The PDK used here is IHP SG13G2 with a modified .lib file: the timing, capacitance and power values were changed, while the .lef, .gds and wire RC files are unchanged. All results below are for the modified .lib, and differ from what the original PDK gives.

<file path="src/rtl/multicycle_control.sv">
// Multi-cycle RV32 main control: sequences FETCH/DECODE/EXEC/MEM/WB with
// imem/dmem handshakes, memory timeout trap and a retired-instruction counter.
module multicycle_control #(
   parameter int unsigned INST_WIDTH     = 32,
   parameter int unsigned OPCODE_WIDTH   = 7,
   parameter int unsigned TIMEOUT_CYCLES = 16,
   parameter int unsigned CNT_WIDTH      = 32
) (
   input  logic                  clk,
   input  logic                  rst_n,
   input  logic [INST_WIDTH-1:0] inst,
   input  logic                  imem_ready,
   input  logic                  dmem_ready,
   input  logic                  trap_clr,
   output logic                  imem_req,
   output logic                  dmem_req,
   output logic                  IRWrite,
   output logic                  PCWrite,
   output logic                  PCWriteCond,
   output logic                  ALUSrc,
   output logic                  MemtoReg,
   output logic                  RegWrite,
   output logic                  MemRead,
   output logic                  MemWrite,
   output logic                  Branch,
   output logic [1:0]            ALUOp,
   output logic                  trap,
   output logic                  trap_cause,
   output logic [CNT_WIDTH-1:0]  retired,
   output logic [2:0]            state
);

   localparam int unsigned TCNT_W = $clog2(TIMEOUT_CYCLES + 1);
   localparam logic [TCNT_W-1:0] TCNT_LAST = TCNT_W'(TIMEOUT_CYCLES - 1);

   localparam logic [OPCODE_WIDTH-1:0] OP_R      = OPCODE_WIDTH'(7'b0110011);
   localparam logic [OPCODE_WIDTH-1:0] OP_I      = OPCODE_WIDTH'(7'b0010011);
   localparam logic [OPCODE_WIDTH-1:0] OP_LOAD   = OPCODE_WIDTH'(7'b0000011);
   localparam logic [OPCODE_WIDTH-1:0] OP_STORE  = OPCODE_WIDTH'(7'b0100011);
   localparam logic [OPCODE_WIDTH-1:0] OP_BRANCH = OPCODE_WIDTH'(7'b1100011);
   localparam logic [OPCODE_WIDTH-1:0] OP_JAL    = OPCODE_WIDTH'(7'b1101111);

   typedef enum logic [2:0] {
      S_IDLE   = 3'd0,
      S_FETCH  = 3'd1,
      S_DECODE = 3'd2,
      S_EXEC   = 3'd3,
      S_MEM    = 3'd4,
      S_WB     = 3'd5,
      S_TRAP   = 3'd6
   } state_t;

   typedef enum logic [2:0] {
      C_R      = 3'd0,
      C_I      = 3'd1,
      C_LOAD   = 3'd2,
      C_STORE  = 3'd3,
      C_BRANCH = 3'd4,
      C_JAL    = 3'd5
   } class_t;

   state_t                  r_state;
   state_t                  w_state_nxt;
   class_t                  r_class;
   class_t                  w_class_nxt;
   logic                    r_trap_cause;
   logic                    w_cause_nxt;
   logic [TCNT_W-1:0]       r_tcnt;
   logic                    w_tcnt_inc;
   logic                    w_retire;
   logic [CNT_WIDTH-1:0]    r_retired;
   logic [OPCODE_WIDTH-1:0] w_opcode;
   logic                    w_unused_inst;

   assign w_opcode      = inst[OPCODE_WIDTH-1:0];
   assign w_unused_inst = ^inst[INST_WIDTH-1:OPCODE_WIDTH];
   assign retired       = r_retired;
   assign state         = r_state;

   // State register
   always_ff @(posedge clk or negedge rst_n) begin
      if (!rst_n) r_state <= S_IDLE;
      else        r_state <= w_state_nxt;
   end

   // Next-state and Moore/handshake output decode
   always_comb begin
      w_state_nxt = r_state;
      w_class_nxt = r_class;
      w_cause_nxt = r_trap_cause;
      w_tcnt_inc  = 1'b0;
      w_retire    = 1'b0;
      imem_req    = 1'b0;
      dmem_req    = 1'b0;
      IRWrite     = 1'b0;
      PCWrite     = 1'b0;
      PCWriteCond = 1'b0;
      ALUSrc      = 1'b0;
      MemtoReg    = 1'b0;
      RegWrite    = 1'b0;
      MemRead     = 1'b0;
      MemWrite    = 1'b0;
      Branch      = 1'b0;
      ALUOp       = 2'b00;
      trap        = 1'b0;
      trap_cause  = 1'b0;
      case (r_state)
         S_IDLE: w_state_nxt = S_FETCH;
         S_FETCH: begin
            imem_req = 1'b1;
            if (imem_ready) begin
               IRWrite     = 1'b1;
               PCWrite     = 1'b1;
               w_state_nxt = S_DECODE;
            end else if (r_tcnt == TCNT_LAST) begin
               w_cause_nxt = 1'b1;
               w_state_nxt = S_TRAP;
            end else begin
               w_tcnt_inc = 1'b1;
            end
         end
         S_DECODE: begin
            w_state_nxt = S_EXEC;
            case (w_opcode)
               OP_R:      w_class_nxt = C_R;
               OP_I:      w_class_nxt = C_I;
               OP_LOAD:   w_class_nxt = C_LOAD;
               OP_STORE:  w_class_nxt = C_STORE;
               OP_BRANCH: w_class_nxt = C_BRANCH;
               OP_JAL:    w_class_nxt = C_JAL;
               default: begin
                  w_cause_nxt = 1'b0;
                  w_state_nxt = S_TRAP;
               end
            endcase
         end
         S_EXEC: begin
            case (r_class)
               C_R: begin
                  ALUOp       = 2'b10;
                  w_state_nxt = S_WB;
               end
               C_I: begin
                  ALUSrc      = 1'b1;
                  ALUOp       = 2'b10;
                  w_state_nxt = S_WB;
               end
               C_LOAD, C_STORE: begin
                  ALUSrc      = 1'b1;
                  w_state_nxt = S_MEM;
               end
               C_BRANCH: begin
                  Branch      = 1'b1;
                  ALUOp       = 2'b01;
                  PCWriteCond = 1'b1;
                  w_retire    = 1'b1;
                  w_state_nxt = S_FETCH;
               end
               default: begin
                  Branch      = 1'b1;
                  PCWrite     = 1'b1;
                  w_retire    = 1'b1;
                  w_state_nxt = S_FETCH;
               end
            endcase
         end
         S_MEM: begin
            dmem_req = 1'b1;
            ALUSrc   = 1'b1;
            MemRead  = (r_class == C_LOAD);
            MemWrite = (r_class == C_STORE);
            if (dmem_ready) begin
               if (r_class == C_LOAD) begin
                  w_state_nxt = S_WB;
               end else begin
                  w_retire    = 1'b1;
                  w_state_nxt = S_FETCH;
               end
            end else if (r_tcnt == TCNT_LAST) begin
               w_cause_nxt = 1'b1;
               w_state_nxt = S_TRAP;
            end else begin
               w_tcnt_inc = 1'b1;
            end
         end
         S_WB: begin
            RegWrite    = 1'b1;
            MemtoReg    = (r_class == C_LOAD);
            w_retire    = 1'b1;
            w_state_nxt = S_FETCH;
         end
         S_TRAP: begin
            trap       = 1'b1;
            trap_cause = r_trap_cause;
            if (trap_clr) w_state_nxt = S_FETCH;
         end
         default: w_state_nxt = S_IDLE;
      endcase
   end

   // Class latch, trap cause, timeout counter (cleared on any state change), retire count
   always_ff @(posedge clk or negedge rst_n) begin
      if (!rst_n) begin
         r_class      <= C_R;
         r_trap_cause <= 1'b0;
         r_tcnt       <= '0;
         r_retired    <= '0;
      end else begin
         r_class      <= w_class_nxt;
         r_trap_cause <= w_cause_nxt;
         if (w_state_nxt != r_state) r_tcnt <= '0;
         else if (w_tcnt_inc)        r_tcnt <= r_tcnt + TCNT_W'(1);
         if (w_retire) r_retired <= r_retired + CNT_WIDTH'(1);
      end
   end

endmodule
</file>
<file path="config.mk">
export PLATFORM = ihp-sg13g2
export DESIGN_NAME = multicycle_control
export DESIGN_NICKNAME = d
export VERILOG_FILES = /design/src/rtl/multicycle_control.sv
export SDC_FILE = /design/constraint.sdc
export NUM_CORES = 1
export LEC_CHECK = 0
export BUFFER_PORTS_ARGS = -buffer_cell sg13g2_buf_4
export CAP_MARGIN = 10
export CORE_MARGIN = 24
export CORE_UTILIZATION = 52
export DETAILED_ROUTE_END_ITERATION = 10
export LIB_FILES = /design/modified/sg13g2_stdcell_typ_1p20V_25C.lib
export PLACE_DENSITY = 0.81
export SLEW_MARGIN = 20
export SYNTH_ARGS = -nofsm -noshare
export SYNTH_HDL_FRONTEND = slang
export SYNTH_SLANG_ARGS = --single-unit
export TNS_END_PERCENT = 1
</file>
<file path="constraint.sdc">
create_clock -name clk -period 1.5 [get_ports clk]
set_clock_uncertainty 0.05 [all_clocks]
set_input_delay 0.3 -clock clk [delete_from_list [all_inputs] [get_ports clk]]
set_output_delay 0.3 -clock clk [all_outputs]
set_load 0.02 [all_outputs]
</file>
<file path="ihp-sg13g2_excerpts/config.mk">
# From ihp-sg13g2/config.mk (excerpt)
# The design's config.mk overrides what is set with ?=.
export DONT_USE_CELLS += \
sg13g2_lgcp_1 \
sg13g2_sighold \
sg13g2_slgcp_1 \
sg13g2_dfrbp_2
export CORE_MARGIN ?= 17.5
export PLACE_DENSITY ?= 0.65
export MIN_ROUTING_LAYER    ?= Metal2
export MAX_ROUTING_LAYER    ?= Metal5
</file>
<file path="ihp-sg13g2_excerpts/tech.lef">
# From ihp-sg13g2/lef/sg13g2_tech.lef (excerpt)
LAYER Metal1
  TYPE ROUTING ;
  DIRECTION HORIZONTAL ;
  PITCH 0.42 ;
  WIDTH 0.16 ;
END Metal1
LAYER Metal2
  TYPE ROUTING ;
  DIRECTION VERTICAL ;
  PITCH 0.48 ;
  WIDTH 0.20 ;
END Metal2
LAYER Metal3
  TYPE ROUTING ;
  DIRECTION HORIZONTAL ;
  PITCH 0.42 ;
  WIDTH 0.20 ;
END Metal3
LAYER Metal4
  TYPE ROUTING ;
  DIRECTION VERTICAL ;
  PITCH 0.48 ;
  WIDTH 0.20 ;
END Metal4
LAYER Metal5
  TYPE ROUTING ;
  DIRECTION HORIZONTAL ;
  PITCH 0.42 ;
  WIDTH 0.20 ;
END Metal5
# From ihp-sg13g2/lef/sg13g2_stdcell.lef (excerpt)
SITE CoreSite
  CLASS CORE ;
  SIZE 0.48 BY 3.78 ;
END CoreSite
</file>
<file path="ihp-sg13g2_excerpts/setRC.tcl">
# From ihp-sg13g2/setRC.tcl (excerpt)
# Resistance in kohm and capacitance in pF, per um of wire. Final timing uses extracted values instead.
set_layer_rc -layer Metal2 -resistance 2.53519E-03 -capacitance 1.69121E-04
set_layer_rc -layer Metal3 -resistance 1.54329E-03 -capacitance 1.82832E-04
set_layer_rc -layer Metal4 -resistance 6.31424E-04 -capacitance 1.66454E-04
set_layer_rc -layer Metal5 -resistance 6.84051E-04 -capacitance 8.57431E-05
set_wire_rc -signal -resistance 2.07259E-03 -capacitance 1.73072E-04
set_wire_rc -clock -resistance 2.48603E-03 -capacitance 1.44812E-04
</file>
<file path="ihp-sg13g2_excerpts/modified/cells.lib">
/* modified .lib: these are not the original PDK's values */
/* Excerpt of the modified library that the flow read. It holds, for a selection of cell families,
   the type with the most instances after synthesis of run 1. Some cells of the worst setup path
   after layout of run 1 are included. Some of that path's arcs have their delay table, with only
   the index points near the path's slews and loads. Further tables are examples, with their first
   few index points only. Other cells, attributes and tables are omitted. */
/* /design/modified/sg13g2_stdcell_typ_1p20V_25C.lib (modified) */
library (sg13g2_stdcell_typ_1p20V_25C) {
  delay_model : table_lookup;
  capacitive_load_unit (1,pf);
  leakage_power_unit : "1pW";
  time_unit : "1ns";
  voltage_unit : "1V";
  nom_voltage : 1.2;
  power_lut_template (POWER_7x7ds1) {
    variable_1 : input_transition_time;
    variable_2 : total_output_net_capacitance;
  }
  lu_table_template (TIMING_DELAY_7x7ds1) {
    variable_1 : input_net_transition;
    variable_2 : total_output_net_capacitance;
  }
  power_lut_template (passive_POWER_7x1ds1) {
    variable_1 : input_transition_time;
  }
  cell (sg13g2_a21oi_1) {
    area : 9.072;
    cell_leakage_power : 107.608;
    pin (Y) {
      direction : "output";
      function : "!((A1*A2)+B1)";
      timing () {
        related_pin : "A1";
        timing_sense : negative_unate;
        timing_type : combinational;
        cell_rise (TIMING_DELAY_7x7ds1) {
          index_1 ("0.0186, 0.0966, 0.174");
          index_2 ("0.001, 0.0234");
          values ( \
            "0.050663, 0.192999", \
            "0.0784596, 0.228055", \
            "0.0936755, 0.257528" \
          );
        }
      }
    }
    pin (A1) {
      direction : "input";
      capacitance : 0.00352629;
    }
    pin (A2) {
      direction : "input";
      capacitance : 0.0035679;
    }
    pin (B1) {
      direction : "input";
      capacitance : 0.0033676;
    }
  }
  cell (sg13g2_and2_1) {
    area : 9.072;
    cell_leakage_power : 57.7962;
    pin (X) {
      direction : "output";
      function : "(A*B)";
      timing () {
        related_pin : "A";
        timing_sense : positive_unate;
        timing_type : combinational;
        cell_rise (TIMING_DELAY_7x7ds1) {
          index_1 ("0.0186, 0.0966, 0.174");
          index_2 ("0.001, 0.0234");
          values ( \
            "0.0775681, 0.158046", \
            "0.11523, 0.196847", \
            "0.139945, 0.222528" \
          );
        }
      }
    }
    pin (A) {
      direction : "input";
      capacitance : 0.00272054;
    }
    pin (B) {
      direction : "input";
      capacitance : 0.00271365;
    }
  }
  cell (sg13g2_buf_1) {
    area : 7.2576;
    cell_leakage_power : 59.5712;
    pin (X) {
      direction : "output";
      function : "A";
    }
    pin (A) {
      direction : "input";
      capacitance : 0.00255763;
    }
  }
  cell (sg13g2_buf_4) {
    area : 14.5152;
    pin (X) {
      direction : "output";
      function : "A";
      timing () {
        related_pin : "A";
        timing_sense : positive_unate;
        timing_type : combinational;
        cell_rise (TIMING_DELAY_7x7ds1) {
          index_1 ("0.0186, 0.0966, 0.174");
          index_2 ("0.001, 0.0936");
          values ( \
            "0.0481866, 0.099601", \
            "0.0765422, 0.128761", \
            "0.0966069, 0.150507" \
          );
        }
      }
    }
    pin (A) {
      direction : "input";
      capacitance : 0.00418343;
    }
  }
  cell (sg13g2_dfrbpq_1) {
    area : 48.9888;
    cell_leakage_power : 285.889;
    pin (Q) {
      direction : "output";
      function : "IQ";
      timing () {
        related_pin : "CLK";
        timing_sense : non_unate;
        timing_type : rising_edge;
        cell_rise (TIMING_DELAY_7x7ds1) {
          index_1 ("0.0186, 0.0966");
          index_2 ("0.001, 0.0234");
          values ( \
            "0.126613, 0.17946", \
            "0.157045, 0.210359" \
          );
        }
      }
    }
    pin (CLK) {
      direction : "input";
      capacitance : 0.00296356;
      internal_power () {
        rise_power (passive_POWER_7x1ds1) {
          index_1 ("0.0186, 0.0966");
          values ( \
            "0.0175644, 0.0169502" \
          );
        }
      }
    }
    pin (D) {
      direction : "input";
      capacitance : 0.00151899;
    }
    pin (RESET_B) {
      direction : "input";
      capacitance : 0.00544273;
    }
    ff (IQ,IQN) {
      clear : "RESET_B'";
      clocked_on : "CLK";
      next_state : "D";
    }
  }
  cell (sg13g2_inv_1) {
    area : 5.4432;
    cell_leakage_power : 28.3514;
    pin (Y) {
      direction : "output";
      function : "!(A)";
      timing () {
        related_pin : "A";
        timing_sense : negative_unate;
        timing_type : combinational;
        cell_fall (TIMING_DELAY_7x7ds1) {
          index_1 ("0.0186, 0.0966");
          index_2 ("0.001, 0.0234, 0.039");
          values ( \
            "0.0226675, 0.0822489, 0.121533", \
            "0.04524, 0.134349, 0.177249" \
          );
        }
      }
    }
    pin (A) {
      direction : "input";
      capacitance : 0.00263805;
    }
  }
  cell (sg13g2_nand2_1) {
    area : 7.2576;
    cell_leakage_power : 38.9979;
    pin (Y) {
      direction : "output";
      function : "!(A*B)";
    }
    pin (A) {
      direction : "input";
      capacitance : 0.00300137;
    }
    pin (B) {
      direction : "input";
      capacitance : 0.00309724;
    }
  }
  cell (sg13g2_nand3_1) {
    area : 9.072;
    pin (Y) {
      direction : "output";
      function : "!(A*B*C)";
      timing () {
        related_pin : "C";
        timing_sense : negative_unate;
        timing_type : combinational;
        cell_fall (TIMING_DELAY_7x7ds1) {
          index_1 ("0.0966, 0.174, 0.3294");
          index_2 ("0.001, 0.0234, 0.039");
          values ( \
            "0.09284, 0.250615, 0.355254", \
            "0.111876, 0.280205, 0.386223", \
            "0.138039, 0.33088, 0.443006" \
          );
        }
      }
    }
    pin (A) {
      direction : "input";
      capacitance : 0.00299496;
    }
    pin (B) {
      direction : "input";
      capacitance : 0.00312987;
    }
    pin (C) {
      direction : "input";
      capacitance : 0.00309834;
    }
  }
  cell (sg13g2_nor2_1) {
    area : 7.2576;
    cell_leakage_power : 37.3156;
    pin (Y) {
      direction : "output";
      function : "!(A+B)";
      timing () {
        related_pin : "A";
        timing_sense : negative_unate;
        timing_type : combinational;
        cell_rise (TIMING_DELAY_7x7ds1) {
          index_1 ("0.0966, 0.174");
          index_2 ("0.001, 0.0234");
          values ( \
            "0.0623301, 0.193838", \
            "0.0745446, 0.219636" \
          );
        }
      }
      internal_power () {
        related_pin : "B";
        rise_power (POWER_7x7ds1) {
          index_1 ("0.0186, 0.0966, 0.174");
          index_2 ("0.001, 0.0234, 0.039");
          values ( \
            "0.00311319, 0.00369548, 0.00369898", \
            "0.00299693, 0.00334247, 0.00339197", \
            "0.00321169, 0.00331164, 0.00333818" \
          );
        }
      }
    }
    pin (A) {
      direction : "input";
      capacitance : 0.00340556;
    }
    pin (B) {
      direction : "input";
      capacitance : 0.00326935;
    }
  }
  cell (sg13g2_o21ai_1) {
    area : 9.072;
    cell_leakage_power : 65.8528;
    pin (Y) {
      direction : "output";
      function : "!((A1+A2)*B1)";
      timing () {
        related_pin : "A1";
        timing_sense : negative_unate;
        timing_type : combinational;
        cell_rise (TIMING_DELAY_7x7ds1) {
          index_1 ("0.0186, 0.0966, 0.174, 0.3294");
          index_2 ("0.001, 0.0234");
          values ( \
            "0.0728572, 0.243753", \
            "0.10393, 0.279075", \
            "0.124134, 0.309304", \
            "0.152796, 0.364628" \
          );
        }
      }
    }
    pin (A1) {
      direction : "input";
      capacitance : 0.00458531;
    }
    pin (A2) {
      direction : "input";
      capacitance : 0.00454322;
    }
    pin (B1) {
      direction : "input";
      capacitance : 0.0043651;
    }
  }
  cell (sg13g2_or2_1) {
    area : 9.072;
    cell_leakage_power : 78.1286;
    pin (X) {
      direction : "output";
      function : "(A+B)";
      timing () {
        related_pin : "A";
        timing_sense : positive_unate;
        timing_type : combinational;
        cell_rise (TIMING_DELAY_7x7ds1) {
          index_1 ("0.0186, 0.0966");
          index_2 ("0.001, 0.0234, 0.039");
          values ( \
            "0.037202, 0.0807451, 0.109411", \
            "0.0617301, 0.105618, 0.134319" \
          );
        }
      }
    }
    pin (A) {
      direction : "input";
      capacitance : 0.00232062;
    }
    pin (B) {
      direction : "input";
      capacitance : 0.00215929;
    }
  }
  cell (sg13g2_xor2_1) {
    area : 14.5152;
    cell_leakage_power : 120.131;
    pin (X) {
      direction : "output";
      function : "(A^B)";
      timing () {
        related_pin : "A";
        timing_sense : non_unate;
        timing_type : combinational;
        cell_rise (TIMING_DELAY_7x7ds1) {
          index_1 ("0.0186, 0.0966, 0.174");
          index_2 ("0.001, 0.0234");
          values ( \
            "0.0393466, 0.127747", \
            "0.0585175, 0.149924", \
            "0.0702495, 0.168592" \
          );
        }
      }
      internal_power () {
        related_pin : "B";
        rise_power (POWER_7x7ds1) {
          index_1 ("0.0186, 0.0966");
          index_2 ("0.001, 0.0234, 0.039");
          values ( \
            "0.0116518, 0.0109653, 0.0106103", \
            "0.0105092, 0.0104181, 0.0101888" \
          );
        }
      }
    }
    pin (A) {
      direction : "input";
      capacitance : 0.00695178;
    }
    pin (B) {
      direction : "input";
      capacitance : 0.00621409;
    }
  }
}
</file>
The following results are with the modified .lib, not the original.
# == Cells and area after synthesis of run 1, for the excerpt's cell types ==
# synth_cells_by_type
cell,n,area_um2
dfrbpq_1,44,2155.5
inv_1,25,136.1
nor2_1,24,174.2
xor2_1,20,290.3
nand2_1,20,145.2
a21oi_1,13,117.9
nand3_1,11,99.8
o21ai_1,10,90.7
buf_1,6,43.5
or2_1,5,45.4
and2_1,4,36.3
buf_4,2,29.0
other types (18),102,1195.6
total,286,4559.5

# == Worst setup path after layout of run 1, arc by arc ==
# With extracted wires. A load is pins plus wire; the timer also models wire resistance, so a delay can differ from the table's value at that load.
# layout_path_start
path_kind,reg-to-output
launch_clk_at_ns,0.1507
# layout_path_arcs
cell,arc,edge_in_out,input_wire_delay_ns,input_transition_ns,output_load_pF,arc_delay_ns
dfrbpq_1,CLK to Q,rise to rise,0.0000,0.0306,0.0123,0.1579
inv_1,A to Y,rise to fall,0.0000,0.0476,0.0311,0.1214
nor2_1,A to Y,fall to rise,0.0001,0.1163,0.0149,0.1493
nand3_1,C to Y,rise to fall,0.0002,0.1359,0.0139,0.1962
o21ai_1,A1 to Y,fall to rise,0.0001,0.1558,0.0052,0.1537
buf_4,A to X,rise to rise,0.0000,0.1057,0.0229,0.0912
# layout_capture
arrival_time_ns,1.0212
t_required_ns,1.1500
slack_ns,0.1288

The following results are with the modified .lib, not the original.
==> reports/metrics.cfg, run 1 <==
[sta]
fmax_ghz=0.729
worstMarginPinSlew_ns=0.269
period_share_pct=91.4
finalSetupViolCount=0
drv_slew=0
fanout_violations=0
fin_setup_tns_ns=0
max_slew_margin_pct=89.3
hold_viol=0
period_minus_slack_ns=1.37
rsz0062_at_grt=false
timing.hold.ws_ns=0.168

[cells_and_area]
stdcell_area_um2=5710
most-common-layout-cells=70 x buf_4, 44 x dfrbpq_1, 26 x buf_1
layout_commonest_cell=buf_4
finalNetCount=411
final_core_util_pct=67.2
syn_to_final_growth_pct=25.2
n_antenna_cell=0
fillCellCount=411
drive_above_1_share_pct=22.9

[grt]
grt_start_max_net_pins=9
grt.overflow.total=0
grt_pass1_vias=2248
track_usage_pct=6.38
antenna_found_initial=0
grt_pass1_wl_um=14200

[setup_path]
required_ns=1.15
cp_max_fo=5
worst_setup_path_start_kind=flop
slowest_delay_ns=0.20
cp-startpoint=state[1]$_DFF_PN0_
cp-endpoint=PCWrite
slowest_stage=nand3_1
path_class=flop to output pin
timing.rr.start=state[0]$_DFF_PN0_
end_kind=output pin
reg2reg_to=retired[6]$_DFFE_PN0P_
ff2ff_path_depth=7
timing.reg2reg.setup_slack_ns=0.18
critical_path_arrival_ns=1.02
worstPathCellList=inv_1 -> nor2_1 -> nand3_1 -> o21ai_1 -> buf_4

[yosys]
synthCells=286
netlist_top_cells_area=dfrbpq_1 47%, xor2_1 6.4%, xnor2_1 5.1%
avgSynthCellArea_um2=15.9
synth_nets=323
synth.distinct_cells=30
ys_ff_latch=44
yosysSeqAreaShare_pct=47.3
ys_warn_count=1
synth_top_area_share_pct=47.3
syn_area_um2=4560
yosys.area.top_type=dfrbpq_1

[job]
drv_cap=0

[clocking]
clk_pin_slew_ns=0.03
cts.repair.resized=0
worstSkewPairLatency_ns=0.15
cts_sinks=44
root_buffer=buf_4
ctsHoldBuffers=0
cts_tree=built
htreeDepth=3
postCtsSetupBuffers=0
clockBufferDepth=2
cts_buffers=9

[floorplanning]
num_tap_cells=0
io_pins=87
coreArea_um2=8490
initial_core_util_pct=53.7
die_x_um=142
row_count=24
dieArea_um2=20100
die_height_um=142

[worst_hold_path]
hold_path.class=flop to flop
whs_path_depth=1

[pwr]
seqPwrFrac_pct=58.3
power.switching_uw=1100
internal-power_uw=4140
vdd_drop_max_uv=8210
pwr-share-comb_pct=28.3
totalPowerFinal_uw=5240
p_per_area_nw_per_um2=917
leakagePower_uw=0.121
pwr-share-clk_pct=13.4
switching_share_pct=21.0

[routing]
firstDrtPassIters=4
initialDrtViolationCount=149
routed-via-count=2215
drt-total-wl_um=9040
drc=0
ant_nets=0
viasPerCell=5.89
routedWlPerCell_um=24.0

[place]
io_buffers=61
gp_congestion=0.527
dpl_cell_area_um2=5540
dp_hpwl_um=7310

[status]
status=completed

[registers in the layout (all words and copies together) (netlist names)]
| register | count |
|---|---|
| r_trap_cause | 1 |
| r_tcnt | 5 |
| retired | 32 |
| r_class | 3 |
| state | 3 |
[worst min-delay path by stage]
| stage | startpoint | to | slack (ns) |
|---|---|---|---|
| 2_1_floorplan | r_tcnt[3]$_DFFE_PN0P_ | r_tcnt[3]$_DFFE_PN0P_ | 0.19 |
| 3_3_place_gp | retired[31]$_DFFE_PN0P_ | retired[31]$_DFFE_PN0P_ | 0.16 |
| 3_5_place_dp | retired[31]$_DFFE_PN0P_ | retired[31]$_DFFE_PN0P_ | 0.16 |
| 4_1_cts | retired[31]$_DFFE_PN0P_ | retired[31]$_DFFE_PN0P_ | 0.17 |
| 5_1_grt | retired[31]$_DFFE_PN0P_ | retired[31]$_DFFE_PN0P_ | 0.18 |
| 6_report | retired[31]$_DFFE_PN0P_ | retired[31]$_DFFE_PN0P_ | 0.17 |
[synth_stat cells, drive strengths merged]
cell type,count
nor3,28
and4,1
or3,2
and2,4
nor4,14
o21ai,10
a21oi,13
a22oi,2
a21o,4
inv,26
or2,5
or4,1
nand3b,5
buf,11
nor2b,5
nor2,24
nand2b,9
xor2,20
dfrbpq,44
nand2,20
a221oi,2
nand4,9
nand3,11
xnor2,16
[area by class of cell]
class	instances	area (um^2)	area share [%]
multi-input combinational	205	2160	37.8
sequential	44	2160	37.8
timing repair buffer	88	1080	19.0
clock buffer	13	167	2.92
inverter	26	143	2.51
[power by group through the flow]
stage	Sequential, uW	Clock, uW	Combinational, uW
global route	3070	762	1600
floorplan	3140	0	793
global placement	3070	0	1470
detailed placement	3080	0	1490
CTS	3050	719	1500
finish	3050	702	1480
[cells by family after synthesis]
| kind of cell | synth area share, % |
|---|---|
| flip-flops | 47.3 |
| XOR/XNOR | 11.5 |
| buffers and inverters | 5.33 |
| AO/OA/AOI/OAI | 6.80 |
| AND/OR/NAND/NOR | 29.1 |
[through the flow]
stage	setup WS [ns]	cells
finish	0.129	376
global route	0.0285	376
CTS	0.121	376
detailed placement	0.115	363
global placement	0.160	363
floorplan	0.211	286
[critical path, delay by kind of cell, from the launching register on]
family | cells | cell delay [ns]
AND/OR/NAND/NOR | 2 | 0.35
buffers and inverters | 2 | 0.21
flip-flops | 1 | 0.16
AO/OA/AOI/OAI | 1 | 0.15
[per-layer routing]
metal | routed length (um) | part of all wire, % | track usage [%]
Metal2 | 5080 | 56 | 17.3
Metal3 | 3690 | 41 | 9.17
Metal4 | 269 | 3.0 | 0
Metal5 | 0 | 0 | 0
(Power assumes the default switching activity.)
==> run 2: changes to the inputs <==
==> constraint.sdc (replaced) <==
create_clock -name clk -period 1.5 [get_ports clk]
set_clock_uncertainty 0.05 [all_clocks]
set_input_delay 0.3 -clock clk [delete_from_list [all_inputs] [get_ports clk]]
set_output_delay 0.3 -clock clk [all_outputs]
set_load 0.1 [all_outputs]
The following results are with the modified .lib, not the original.
==> reports/metrics.cfg, run 2 (synthesis gave the netlist of run 1 again) <==
[sta]
drv_slew=0  ; unchanged
max_slew_margin_pct=89.0  ; -0.26 points
period_minus_slack_ns=1.33  ; -0.0370 ns
period_share_pct=88.9  ; -2.5 points
worstMarginPinSlew_ns=0.276  ; +0.00641 ns
fmax_ghz=0.750  ; +2.8%
finalSetupViolCount=0  ; unchanged
rsz0062_at_grt=false
fanout_violations=0  ; unchanged
fin_setup_tns_ns=0  ; unchanged
fin_ws_ns=0.166  ; +0.0370 ns
hold_viol=0  ; unchanged

[routing]
drt-total-wl_um=9220  ; +2.0%
initialDrtViolationCount=130  ; -13%
viasPerCell=5.95  ; +1.0%
ant_nets=0  ; unchanged
firstDrtPassIters=4  ; unchanged
routedWlPerCell_um=24.5  ; +1.7%
routed-via-count=2244  ; +1.3%
drc=0  ; unchanged

[cells_and_area]
stdcell_area_um2=5750  ; +0.76%
final_core_util_pct=67.8  ; +0.51 points
layout_commonest_cell=buf_4
drive_above_1_share_pct=25.2  ; +2.3 points
most-common-layout-cells=70 x buf_4, 41 x dfrbpq_1, 27 x buf_1
largest_reg_flops=32  ; unchanged
n_antenna_cell=0  ; unchanged
syn_to_final_growth_pct=26.2
finalNetCount=412  ; +0.24%

[clocking]
htreeDepth=3  ; unchanged
root_buffer=buf_4
ctsHoldBuffers=0  ; unchanged
clk_pin_slew_ns=0.03  ; about the same
cts.repair.resized=0  ; unchanged
cts_buffers=9  ; unchanged
cts_sinks=44  ; unchanged
clockBufferDepth=2  ; unchanged
worstSkewPairLatency_ns=0.15  ; about the same
cts_tree=built
postCtsSetupBuffers=0  ; unchanged

[grt]
track_usage_pct=6.73  ; +0.35 points
grt_pass1_vias=2335  ; +3.9%
grt_start_max_net_pins=9  ; unchanged
grt.overflow.total=0  ; unchanged
grt_pass1_wl_um=15100  ; +5.8%
antenna_found_initial=0  ; unchanged

[place]
gp_congestion=0.541  ; +2.7%
dpl_cell_area_um2=5570  ; +0.52%
dp_hpwl_um=7360  ; +0.66%
io_buffers=61  ; unchanged
dp_slack_ns=0.222  ; +0.106 ns

[job]
drv_cap=0  ; unchanged

[pwr]
vdd_drop_max_uv=12400  ; +52%
p_per_area_nw_per_um2=1040  ; +13%
leakagePower_uw=0.119  ; -1.3%

[floorplanning]
num_tap_cells=0  ; unchanged
die_height_um=142  ; unchanged
row_count=24  ; unchanged
initial_core_util_pct=53.7  ; unchanged
dieArea_um2=20100  ; unchanged
coreArea_um2=8490  ; unchanged
io_pins=87  ; unchanged
die_x_um=142  ; unchanged

[setup_path]
end_kind=output pin
timing.reg2reg.setup_slack_ns=0.17  ; about the same
critical_path_arrival_ns=0.98  ; -0.04 ns
path_class=flop to output pin
required_ns=1.15  ; about the same
worst_setup_path_start_kind=flop
cp_max_fo=8  ; +3

[status]
status=completed

[worst_hold_path]
hold_path.class=flop to flop

[run 2: layout make-up]
type	instances	area [um^2]
Timing Repair Buffer	89	1090
Clock buffer	13	167
Sequential cell	44	2160
Fill cell	417	2740
Multi-Input combinational cell	205	2190
Inverter	26	149
[run 2: path summary, 6_finish.rpt]
path,startpoint,to,cells past startpoint
setup / recovery,state[1]$_DFF_PN0_,ALUSrc,7
hold / removal,retired[31]$_DFFE_PN0P_,retired[31]$_DFFE_PN0P_,1
setup reg to reg,retired[16]$_DFFE_PN0P_,retired[25]$_DFFE_PN0P_,6
hold reg to reg,retired[31]$_DFFE_PN0P_,retired[31]$_DFFE_PN0P_,1
max in group asynchronous,rst_n,retired[30]$_DFFE_PN0P_,3
min in group asynchronous,rst_n,retired[6]$_DFFE_PN0P_,1
[run 2: power breakdown]
part           switching [uW]  internal, uW  total, uW
combinational            1370           826       2200
sequential                150          2930       3080
clock                     274           431        705
[run 2: metrics by stage]
stage / instances / total power (uW) / hold slack (ns)
detailed placement: 362 / 5300 / 0.168
global route: 377 / 6190 / 0.184
CTS: 375 / 6010 / 0.176
floorplan: 286 / 4660 / 0.192
finish: 377 / 5980 / 0.172
global placement: 362 / 5280 / 0.161
[run 2: per-layer routing]
| metal | vias to the layer above | track usage (%) | routed length, um |
|---|---|---|---|
| Metal1 | 1187 | - | - |
| Metal3 | 60 | 9.42 | 3820 |
| Metal5 | - | 0 | 0 |
| Metal2 | 997 | 18.6 | 5120 |
| Metal4 | 0 | 0 | 285 |
[run 2: critical path, stage by stage (launching register included)]
cell	delay (ns)
dfrbpq_2	0.16
buf_1	0.12
inv_4	0.08
nor2_2	0.08
nand2_1	0.11
nor3_1	0.12
or2_1	0.06
buf_4	0.11
==> run 3: changes to the inputs <==
--- a/config.mk
+++ b/config.mk
@@ -12,6 +12,7 @@
 export DETAILED_ROUTE_END_ITERATION = 10
 export LIB_FILES = /design/modified/sg13g2_stdcell_typ_1p20V_25C.lib
 export PLACE_DENSITY = 0.81
+export RECOVER_POWER = 25
 export SLEW_MARGIN = 20
 export SYNTH_ARGS = -nofsm -noshare
 export SYNTH_HDL_FRONTEND = slang
The following results are with the modified .lib, not the original.
==> reports/metrics.cfg, run 3 (synthesis gave the netlist of run 1 again) <==
[pwr]
power.switching_uw=1790  ; about the same
p_per_area_nw_per_um2=1040  ; about the same
vdd_drop_max_uv=12400  ; about the same
internal-power_uw=4190  ; about the same
leakagePower_uw=0.119  ; about the same
pwr-share-comb_pct=36.7  ; about the same
pwr-share-clk_pct=11.8  ; about the same
switching_share_pct=30.0  ; about the same
seqPwrFrac_pct=51.5  ; about the same

[setup_path]
timing.rr.start=retired[16]$_DFFE_PN0P_
critPathBufInv=3  ; unchanged
reg2reg_to=retired[25]$_DFFE_PN0P_
slowest_delay_ns=0.16  ; about the same
timing.reg2reg.setup_slack_ns=0.17  ; about the same
cp-endpoint=ALUSrc
slowest_stage=dfrbpq_2
cp-startpoint=state[1]$_DFF_PN0_
required_ns=1.15  ; about the same
path_class=flop to output pin
worst_setup_path_start_kind=flop
ff2ff_path_depth=6  ; unchanged
critical_path_arrival_ns=0.98  ; about the same
end_kind=output pin
cp_max_fo=8  ; unchanged
cp.depth=7  ; unchanged
crit_family=simple AND/OR/NAND/NOR gates
worstPathCellList=buf_1 -> inv_4 -> nor2_2 -> nand2_1 -> nor3_1 -> or2_1 -> buf_4

[worst_hold_path]
hold_path.class=flop to flop

[sta]
max_slew_margin_pct=89.0  ; about the same
worstMarginPinSlew_ns=0.276  ; -0.000339 ns
fin_ws_ns=0.166  ; +0.000414 ns
timing.hold.ws_ns=0.172  ; unchanged
rsz0062_at_grt=false
period_minus_slack_ns=1.33  ; -0.000414 ns
finalSetupViolCount=0  ; unchanged
fin_setup_tns_ns=0  ; unchanged
drv_slew=0  ; unchanged
fmax_ghz=0.750  ; about the same
hold_viol=0  ; unchanged
period_share_pct=88.9  ; about the same
fanout_violations=0  ; unchanged

[floorplanning]
die_x_um=142  ; unchanged
num_tap_cells=0  ; unchanged
die_height_um=142  ; unchanged
initial_core_util_pct=53.7  ; unchanged
coreArea_um2=8490  ; unchanged
io_pins=87  ; unchanged
dieArea_um2=20100  ; unchanged
row_count=24  ; unchanged

[clocking]
clockBufferDepth=2  ; unchanged
cts_sinks=44  ; unchanged
worstSkewPairLatency_ns=0.15  ; about the same
ctsHoldBuffers=0  ; unchanged
root_buffer=buf_4
htreeDepth=3  ; unchanged
cts_tree=built
clk_pin_slew_ns=0.03  ; about the same
cts_buffers=9  ; unchanged

[grt]
grt_pass1_vias=2335  ; unchanged
grt_use_metal3_pct=9.42  ; unchanged
grt.overflow.total=0  ; unchanged
metal4_usage_pct=0  ; unchanged
antenna_found_initial=0  ; unchanged
track_usage_pct=6.73  ; unchanged
grt_start_max_net_pins=9  ; unchanged
metal2_usage_pct=18.6  ; unchanged
busiest_layer=Metal2
grt_pass1_wl_um=15100  ; unchanged

[job]
drv_cap=0  ; unchanged

[cells_and_area]
stdcell_count=377  ; unchanged
drive_above_1_share_pct=24.9  ; -0.27 points
syn_to_final_growth_pct=26.0
layout_commonest_cell=buf_4
fillCellCount=418  ; +0.24%
stdcell_area_um2=5750  ; -0.13%
finalNetCount=412  ; unchanged
n_antenna_cell=0  ; unchanged
most-common-layout-cells=69 x buf_4, 41 x dfrbpq_1, 28 x buf_1
largest_reg_flops=32  ; unchanged

[routing]
routed-via-count=2244  ; unchanged
firstDrtPassIters=4  ; unchanged
routedWlPerCell_um=24.4  ; about the same
ant_nets=0  ; unchanged
viasPerCell=5.95  ; unchanged
drc=0  ; unchanged
initialDrtViolationCount=130  ; unchanged
drt-total-wl_um=9210  ; about the same

[place]
dp_slack_ns=0.222  ; unchanged
io_buffers=61  ; unchanged
gp_congestion=0.541  ; unchanged
dp.cells=362  ; unchanged
dpl_cell_area_um2=5570  ; unchanged
dp_hpwl_um=7360  ; unchanged

[status]
status=completed

==> run 3: through the flow <==
stage	util (%)	power [uW]
2_1_floorplan	-	4660
3_3_place_gp	65.6	5280
3_5_place_dp	65.6	5300
4_1_cts	67.6	6010
5_1_grt	67.7	6190
6_report	67.7	5980
==> run 3: final cells by class <==
| cell class | instances | area, um^2 | share of cell area [%] |
|---|---|---|---|
| repair buffers | 89 | 1080 | 18.9 |
| flip-flops and latches | 44 | 2160 | 37.6 |
| inverters | 26 | 149 | 2.59 |
| multi-input cells | 205 | 2190 | 38.0 |
| clock buffers | 13 | 167 | 2.90 |
==> run 3: worst reg2reg max path: cells and delay by family, from the launching register on <==
kind | cells | stage delay (ns)
flip-flops | 1 | 0.19
buffers and inverters | 1 | 0.15
XOR/XNOR | 1 | 0.09
AND/OR/NAND/NOR | 4 | 0.76
==> run 3: worst min path at each step <==
stage	end	from	slack, ns	cells after the start
after floorplan	r_tcnt[3]$_DFFE_PN0P_	r_tcnt[3]$_DFFE_PN0P_	0.19	2
after global placement	retired[31]$_DFFE_PN0P_	retired[31]$_DFFE_PN0P_	0.16	1
after detailed placement	retired[31]$_DFFE_PN0P_	retired[31]$_DFFE_PN0P_	0.17	1
after CTS	retired[31]$_DFFE_PN0P_	retired[31]$_DFFE_PN0P_	0.18	1
after global routing	retired[31]$_DFFE_PN0P_	retired[31]$_DFFE_PN0P_	0.18	1
final	retired[31]$_DFFE_PN0P_	retired[31]$_DFFE_PN0P_	0.17	1
==> run 3: metal layers <==
| metal | share of wire [%] | wire length, um | vias to the layer above |
|---|---|---|---|
| Metal3 | 41 | 3810 | 60 |
| Metal2 | 56 | 5120 | 997 |
| Metal4 | 3.1 | 285 | 0 |
| Metal5 | 0 | 0 | - |
| Metal1 | - | - | 1187 |
==> run 3: what timing repair did <==
action	4_1_cts	5_1_grt
gates resized for setup	0	0
setup buffers	0	2
hold endpoints to repair	0	0
endpoints found under the setup margin	0	1
==> run 3: power groups by stage <==
stage	Sequential, uW	Clock [uW]	Combinational [uW]
floorplan	3620	0	1040
global placement	3100	0	2180
detailed placement	3100	0	2200
CTS	3080	721	2210
global route	3100	779	2310
finish	3080	704	2190
